[src/rtl/out_port_lock_ctrl_if.sv]
// Handshake bundle between the router input side and one output-port lock controller.
// The master drives requests, flits and credits; the slave returns the lock state.
interface out_port_lock_ctrl_if #(
    parameter int PORT  = 4,
    parameter int PORTW = 2,
    parameter int CW    = 3
);
    logic [PORT:0]  u_req;
    logic [PORT:0]  m_req;
    logic [PORT:0]  multab_ct;
    logic [PORT:0]  flit_vld;
    logic [PORT:0]  flit_tail;
    logic           credit_in;
    logic [PORT:0]  grt;
    logic [PORTW:0] sel;
    logic           flit_send;
    logic           busy;
    logic [CW-1:0]  credit_cnt;
    logic           credit_err;

    modport master (
        output u_req, m_req, multab_ct, flit_vld, flit_tail, credit_in,
        input  grt, sel, flit_send, busy, credit_cnt, credit_err
    );

    modport slave (
        input  u_req, m_req, multab_ct, flit_vld, flit_tail, credit_in,
        output grt, sel, flit_send, busy, credit_cnt, credit_err
    );
endinterface

[src/rtl/out_port_lock_ctrl.sv]
// Wormhole lock for one crossbar output: least-recently-granted arbitration with
// multicast precedence, head-to-tail grant hold and downstream credit metering.
module out_port_lock_ctrl #(
    parameter int PORT    = 4,
    parameter int PORTW   = 2,
    parameter int CREDITS = 4,
    parameter int CW      = 3
) (
    input logic                clk,
    input logic                rst_,
    out_port_lock_ctrl_if.slave bus
);

    typedef enum logic {
        IDLE   = 1'b0,
        LOCKED = 1'b1
    } state_t;

    typedef logic [PORTW:0] port_id_t;

    localparam logic [CW-1:0] CRED_MAX = CW'(CREDITS);
    localparam logic [CW-1:0] CRED_ONE = CW'(1);

    state_t         state_q, state_d;
    logic [PORT:0]  grt_q, grt_d;
    port_id_t       sel_q, sel_d;
    port_id_t       prio_q [PORT+1];
    port_id_t       prio_d [PORT+1];
    port_id_t       prio_rot [PORT+1];
    logic [CW-1:0]  cnt_q, cnt_d;
    logic           err_q, err_d;

    logic [PORT:0]  me;
    logic [PORT:0]  elig;
    logic           found;
    port_id_t       winner;
    logic           send;
    logic           release_lock;

    // Power-up ranking, highest first: PORT, PORT-1, then 0 upwards.
    function automatic port_id_t reset_rank(input int i);
        if (i == 0)      return port_id_t'(PORT);
        else if (i == 1) return port_id_t'(PORT - 1);
        else             return port_id_t'(i - 2);
    endfunction

    // Unmasked multicast requests shut unicast out entirely.
    always_comb begin
        // NOTE: every always_comb output gets a default first so no path infers a latch.
        me     = bus.m_req & ~bus.multab_ct;
        elig   = (me != '0) ? me : bus.u_req;
        found  = 1'b0;
        winner = '0;
        // Walk lowest to highest rank so the highest-ranked eligible input wins.
        for (int i = PORT; i >= 0; i--) begin
            if (elig[prio_q[i]]) begin
                found  = 1'b1;
                winner = prio_q[i];
            end
        end
    end

    assign send         = (state_q == LOCKED) && bus.flit_vld[sel_q] && (cnt_q != '0);
    assign release_lock = send && bus.flit_tail[sel_q];

    // Owner drops to the bottom; everything ranked below it shifts up one place.
    always_comb begin
        logic passed;
        passed = 1'b0;
        for (int i = 0; i < PORT; i++) begin
            if (prio_q[i] == sel_q) passed = 1'b1;
            prio_rot[i] = passed ? prio_q[i+1] : prio_q[i];
        end
        prio_rot[PORT] = sel_q;
    end

    always_comb begin
        state_d = state_q;
        grt_d   = grt_q;
        sel_d   = sel_q;
        prio_d  = prio_q;
        unique case (state_q)
            IDLE: begin
                grt_d = '0;
                if (found) begin
                    state_d       = LOCKED;
                    grt_d[winner] = 1'b1;
                    sel_d         = winner;
                end
            end
            LOCKED: begin
                if (release_lock) begin
                    state_d = IDLE;
                    grt_d   = '0;
                    prio_d  = prio_rot;
                end
            end
            default: state_d = IDLE;
        endcase
    end

    // A return with the counter already full is a downstream protocol error.
    always_comb begin
        cnt_d = cnt_q;
        err_d = err_q;
        unique case ({send, bus.credit_in})
            2'b10: cnt_d = cnt_q - CRED_ONE;
            2'b01: begin
                if (cnt_q == CRED_MAX) err_d = 1'b1;
                else                   cnt_d = cnt_q + CRED_ONE;
            end
            default: ;
        endcase
    end

    // NOTE: state registers use non-blocking assignments so every flop samples pre-edge values.
    always_ff @(posedge clk) begin
        if (!rst_) begin
            state_q <= IDLE;
            grt_q   <= '0;
            sel_q   <= '0;
            cnt_q   <= CRED_MAX;
            err_q   <= 1'b0;
            // NOTE: the priority list is control state, not storage, so it is reset like any flop.
            for (int i = 0; i <= PORT; i++) prio_q[i] <= reset_rank(i);
        end else begin
            state_q <= state_d;
            grt_q   <= grt_d;
            sel_q   <= sel_d;
            cnt_q   <= cnt_d;
            err_q   <= err_d;
            prio_q  <= prio_d;
        end
    end

    assign bus.grt        = grt_q;
    assign bus.sel        = sel_q;
    assign bus.busy       = (state_q == LOCKED);
    assign bus.flit_send  = send;
    assign bus.credit_cnt = cnt_q;
    assign bus.credit_err = err_q;

endmodule

[src/flat_wrapper.sv]
// flat-port wrapper written by rule: the top's interface ports become plain ports
module out_port_lock_ctrl_flat 
#(
    parameter int PORT    = 4,
    parameter int PORTW   = 2,
    parameter int CREDITS = 4,
    parameter int CW      = 3
)
  (clk, rst_, bus_u_req, bus_m_req, bus_multab_ct, bus_flit_vld, bus_flit_tail, bus_credit_in, bus_grt, bus_sel, bus_flit_send, bus_busy, bus_credit_cnt, bus_credit_err);
  out_port_lock_ctrl_if #(.PORT(PORT), .PORTW(PORTW), .CW(CW)) bus_i ();
  input logic clk;
  input logic rst_;
  input wire logic [$bits(bus_i.u_req)-1:0] bus_u_req;
  input wire logic [$bits(bus_i.m_req)-1:0] bus_m_req;
  input wire logic [$bits(bus_i.multab_ct)-1:0] bus_multab_ct;
  input wire logic [$bits(bus_i.flit_vld)-1:0] bus_flit_vld;
  input wire logic [$bits(bus_i.flit_tail)-1:0] bus_flit_tail;
  input wire logic [$bits(bus_i.credit_in)-1:0] bus_credit_in;
  output wire logic [$bits(bus_i.grt)-1:0] bus_grt;
  output wire logic [$bits(bus_i.sel)-1:0] bus_sel;
  output wire logic [$bits(bus_i.flit_send)-1:0] bus_flit_send;
  output wire logic [$bits(bus_i.busy)-1:0] bus_busy;
  output wire logic [$bits(bus_i.credit_cnt)-1:0] bus_credit_cnt;
  output wire logic [$bits(bus_i.credit_err)-1:0] bus_credit_err;
  assign bus_i.u_req = bus_u_req;
  assign bus_i.m_req = bus_m_req;
  assign bus_i.multab_ct = bus_multab_ct;
  assign bus_i.flit_vld = bus_flit_vld;
  assign bus_i.flit_tail = bus_flit_tail;
  assign bus_i.credit_in = bus_credit_in;
  assign bus_grt = bus_i.grt;
  assign bus_sel = bus_i.sel;
  assign bus_flit_send = bus_i.flit_send;
  assign bus_busy = bus_i.busy;
  assign bus_credit_cnt = bus_i.credit_cnt;
  assign bus_credit_err = bus_i.credit_err;
  out_port_lock_ctrl #(.PORT(PORT), .PORTW(PORTW), .CREDITS(CREDITS), .CW(CW)) u_core (.clk(clk), .rst_(rst_), .bus(bus_i));
endmodule
[config.mk]
export PLATFORM = ihp-sg13g2
export DESIGN_NAME = out_port_lock_ctrl_flat
export DESIGN_NICKNAME = d
export VERILOG_FILES = /design/src/rtl/out_port_lock_ctrl_if.sv /design/src/rtl/out_port_lock_ctrl.sv /design/src/flat_wrapper.sv
export SDC_FILE = /design/constraint.sdc
export NUM_CORES = 1
export LEC_CHECK = 0
export ABC_AREA = 1
export BUFFER_PORTS_ARGS = -buffer_cell sg13g2_buf_2
export CAP_MARGIN = 20
export CORE_MARGIN = 24
export CORE_UTILIZATION = 50
export CTS_CLUSTER_SIZE = 6
export DETAILED_ROUTE_END_ITERATION = 7
export GPL_ROUTABILITY_DRIVEN = 0
export PLACE_DENSITY = 0.7
export SLEW_MARGIN = 20
export SYNTH_ARGS = -nofsm -noshare
export SYNTH_HDL_FRONTEND = slang
export SYNTH_SLANG_ARGS = --single-unit
[constraint.sdc]
create_clock -name clk -period 3 [get_ports clk]
set_clock_uncertainty 0.15 [all_clocks]
set_input_delay 0.45 -clock clk [delete_from_list [all_inputs] [get_ports clk]]
set_output_delay 0.45 -clock clk [all_outputs]
set_load 0.02 [all_outputs]
* Word level (Yosys, flattened, before mapping)
Index checks and enable logic that the tools add are counted.
** Word-level totals
- Register bits :: 28
- Input bits :: 28
- Output and inout port bits :: 14
- Logic and storage cells :: 86
** Operators by class
- Add/subtract/negate cells :: 2
- Order comparisons :: 8
- Eq/ne operators :: 9
- Mux-type cells :: 39
- Bitwise operators :: 3
- Reductions and logical operators :: 15
** Operator list (count)
- $lt 3x4->1 const B :: 7
- $bmux 1 s3 :: 7
- $mux 1 :: 19
- $mux 3 :: 6
- $mux 5 :: 3
- $eq 3x3->1 :: 4
- $reduce_and 3->1 :: 4
- $pmux 5 s2 :: 1
- $reduce_and 2->1 :: 4
- $pmux 3 s2 :: 1
- $and 5x5->5 :: 1
- $not 5->5 :: 1
- $reduce_bool 5->1 :: 1
- $logic_and 1x1->1 :: 4
- $ne 2x2->1 const B :: 2
- $add 3x1->3 const B :: 1
- $demux 1 s3 :: 1
- $eq 3x3->1 const B :: 1
- $ge 3x1->1 const B :: 1
- $reduce_bool 3->1 :: 1
- $sub 3x1->3 const B :: 1
- $eq 2x1->1 const B :: 1
- $eq 2x2->1 const B :: 1
- $pmux 1 s2 :: 1
- other kinds (2) :: 2

* Longest topological paths before layout
- Depth after elaboration :: 17
- Depth in mapped cells :: 18
- Mapped depth without buffers :: 18

* Worst setup path before layout
No wires, ideal clock.
- Kind :: input to register
- From :: input bus_multab_ct[3]
- To :: register u_core.grt_q[1], in the netlist u_core.bus.grt[1]
- Library setup time :: 126 ps
- Data arrival time :: 1535 ps
- Required time :: 2724 ps
- Setup slack :: 1189 ps
- Cell stages on the path :: 16
- Buffers on the path :: 0
- Cells stage by stage :: nand2b_2 > nor2b_2 > nand3_1 > nand3b_1 > nand2_1 > nor2_1 > nor2_1 > nor2_2 > nand3_1 > nand2_1 > nand2_2 > nand2_2 > nand2_2 > nor2_2 > nand3_1 > a21oi_1
** On the way
- Word-level cells in the longest chain between the ends :: 17
- Elaborated cells between the ends (all ways) :: 31
- Classes of those cells :: order compare (2); mux (25); bitwise (2); reduce/logical (2)
** RTL lines
- start, declared :: RTL line flat_wrapper.sv:15 : input wire logic [$bits(bus_i.multab_ct)-1:0] bus_multab_ct;
- $not 5->5 * :: RTL line out_port_lock_ctrl.sv:50 : me = bus.m_req & ~bus.multab_ct;
- $and 5x5->5 * :: RTL line out_port_lock_ctrl.sv:50
- $reduce_bool 5->1 :: RTL line out_port_lock_ctrl.sv:51 : elig = (me != '0) ? me : bus.u_req;
- $mux 5 * :: RTL line out_port_lock_ctrl.sv:51
- $bmux 1 s3 :: RTL line out_port_lock_ctrl.sv:56 : if (elig[prio_q[i]]) begin
- $mux 1 (implied by the code) :: RTL line out_port_lock_ctrl.sv:56
- $mux 3 (5 in a row) :: RTL line out_port_lock_ctrl.sv:56
- $lt 3x4->1 (implied by the code) / $ge 3x1->1 (equally long branches) :: RTL line out_port_lock_ctrl.sv:87 : grt_d[winner] = 1'b1;
- $logic_and 1x1->1 (implied by the code) :: RTL line out_port_lock_ctrl.sv:87
- $mux 1 (implied by the code) :: RTL line out_port_lock_ctrl.sv:87
- $demux 1 s3 :: RTL line out_port_lock_ctrl.sv:87
- $mux 5 * :: RTL line out_port_lock_ctrl.sv:85 : if (found) begin
- $pmux 5 s2 * :: RTL line out_port_lock_ctrl.sv:82 : unique case (state_q)
- end signal, assigned :: RTL line out_port_lock_ctrl.sv:128 : grt_q <= grt_d;
- end, declared :: RTL line out_port_lock_ctrl.sv:25 : logic [PORT:0] grt_q, grt_d;
Mark *: on every way between the ends. The rest lies on a longest branch, timed or not. The select of a mux whose other input is x is not followed.
A chain may end at the register's enable or synchronous reset.

* Worst setup path in the final report
Same ends and word-level chain as after synthesis.

==> results_dict.tcl <==
set metrics [dict create \
    fin_crit_ns 1.90 \
    taps 0 \
    hold_viol_final 0 \
    cts_buffer_depth 2 \
    nNetsFinal 396 \
    grt_setup_unrepaired "false" \
    placed_area_um2 4220 \
    syn_avg_cell_area_um2 12.5 \
    cts_root_buffer "buf_4" \
    grt_max_degree 9 \
    grt_pass1_wl_um 12400 \
    worst_slack_ns 1.10 \
    ctsResizeCount 0 \
    grt_overflow 0 \
    vias 2057 \
    io_pins 42 \
    worst_pin_slew_ns 0.247 \
    diodes 0 \
    start_util_pct 54.1 \
    worst_hold_slack_ns 0.151 \
    clkLatencyLatePin_ns 0.20 \
    tns_ns 0 \
    cap_violations 0 \
    clock_sinks 28 \
    switchingPower_uw 357 \
    maxSlewViolCount 0 \
    arrival_ns 1.82 \
    leakagePower_uw 0.167 \
    die_h_um 133 \
    clkTransAtPathRegs_ns 0.05 \
    syn_area_um2 3650 \
    p_total_uw 1140 \
    grt_usage_pct 6.18 \
    max_freq_mhz 526 \
    antenna_found_initial 0 \
    status "complete, no violations" \
    area_growth_pct 17.7 \
    antenna_left 0 \
    finalCritPeriodShare_pct 63.4 \
    synth.distinct_cells 25 \
    drt_iter0_markers 92 \
    endpoint_kind "flip-flop" \
    wl_per_cell_um 21.7 \
    sw_frac_of_total_pct 31.4 \
    combPwrFrac_pct 33.6 \
    finalSetupViolCount 0 \
    core_area_um2 6740 \
    multi_input_area_um2 2020 \
    wirelength_um 7960 \
    hp-class "flip-flop to flip-flop" \
    synthCells 292 \
    first_global_vias 2043 \
    cts_buffers 5 \
    crit_required_ns 2.92 \
    p_per_area_nw_per_um2 266 \
    layout-drive-gt1-share_pct 18.3 \
    holdBufCountCts 0 \
    dieArea_um2 17800 \
    postCtsSetupBuffers 0 \
    portBuffers 41 \
    cts_tree "done" \
    critPathMaxFanout 5 \
    fanout_violations 0 \
    viasPerCell 5.62 \
    htree_levels 2 \
    internal-power_uw 782 \
    synth_seq_area_share_pct 37.6 \
    pre_cts_ws_ns 0.919 \
    dp_hpwl_um 6500 \
    slew_headroom_pct 90.1 \
    vdd_ir_drop_max_v 0.00557 \
    drtPass1Iterations 4 \
    synth-warning-count 1 \
    mostFrequentLayoutCell "nand2_1" \
    final_cell_mix "46 x nand2_1, 41 x buf_2, 40 x a21oi_1, 35 x inv_1" \
    p_clk_share_pct 12.4 \
    area.sequential_um2 1370 \
    power_frac_seq_pct 54.0 \
    finish.instance_area_um2 4290 \
    cp-start-kind "input port" \
    ys_ff_latch 28 \
    rows 21 \
    path_class "input port to flip-flop" \
    drc_errors 0 \
    n_fill_cell 394 \
    fp.dieW_um 133 \
]
==> stage by stage <==
stage,instances,util (%)
CTS,366,63.6
detailed placement,361,62.6
finish,366,63.6
floorplan,319,-
global route,366,63.6
global placement,361,62.6
==> flip-flops by register name, summed over array words and instances (netlist names) <==
register,cells
u_core.prio_q,15
u_core.bus.grt,5
u_core.bus.credit_cnt,3
u_core.bus.sel,3
u_core.bus.busy,1
u_core.bus.credit_err,1
==> path summary, 6_finish.rpt <==
kind / startpoint / to / slack, ns / depth (start not counted)
hold reg to reg: u_core.bus.credit_err / u_core.bus.credit_err / 0.15 / 2
hold / removal: u_core.bus.credit_err / u_core.bus.credit_err / 0.15 / 2
setup reg to reg: u_core.bus.sel[2] / u_core.prio_q[14] / 1.15 / 11
setup / recovery: bus_multab_ct[3] / u_core.bus.grt[1] / 1.10 / 17
==> cell usage after synthesis, drive strengths merged <==
master,instances,area share (%)
a21oi,44,12
nand3b,3,1.0
nand3,22,5.5
a21o,3,1.0
and2,1,0.25
nor2,31,6.5
nand4,1,0.30
a22oi,8,2.4
xnor2,8,3.2
buf,5,1.1
o21ai,24,6.0
nor2b,1,0.35
tiehi,1,0.20
inv,38,5.8
nand2b,7,2.0
nand2,54,12
dfrbpq,28,38
xor2,3,1.2
nor3,10,2.5
==> layout make-up <==
cell class	instances	share of cell area, %
Inverter	38	4.95
Timing Repair Buffer	47	9.68
Clock buffer	5	1.69
Sequential cell	28	32.0
Multi-Input combinational cell	220	47.0
Tie cell	28	4.74
==> power groups by stage <==
stage	combinational, uW	clock, uW	sequential, uW
6_report	383	142	616
5_1_grt	427	160	621
4_1_cts	382	146	616
3_5_place_dp	380	0	623
3_3_place_gp	380	0	622
2_1_floorplan	257	0	633
==> worst max-delay path: stages <==
cell,delay [ns]
buf_2,0.05
nand2b_2,0.10
nor2b_2,0.15
nand3_1,0.19
nand3_1,0.08
nand2_1,0.06
nor2_1,0.07
nor2_1,0.06
nor2_2,0.08
nand3_1,0.10
nand2_1,0.06
nand2_2,0.05
nand2_2,0.04
nand2_2,0.06
nor2_2,0.07
nand3_1,0.08
a21oi_1,0.07
==> layer usage <==
layer,global-route usage [%],routed length (um),up-vias
Metal5,0,0,-
Metal4,0,111,0
Metal3,10.1,3520,22
Metal2,15.2,4320,918
Metal1,-,-,1117
==> cells by family (layout without fill, tap and decap cells) <==
family          after synthesis  after routing  share of synthesized area (%)
other cells                   1             28                          0.199
compound gates               79             79                           20.9
simple gates                130            130                           30.0
flops                        28             28                           37.6
xor+xnor                     11             11                           4.38
buf+inv                      43             90                           6.92
Note: power is estimated with default switching activity, not from simulation.
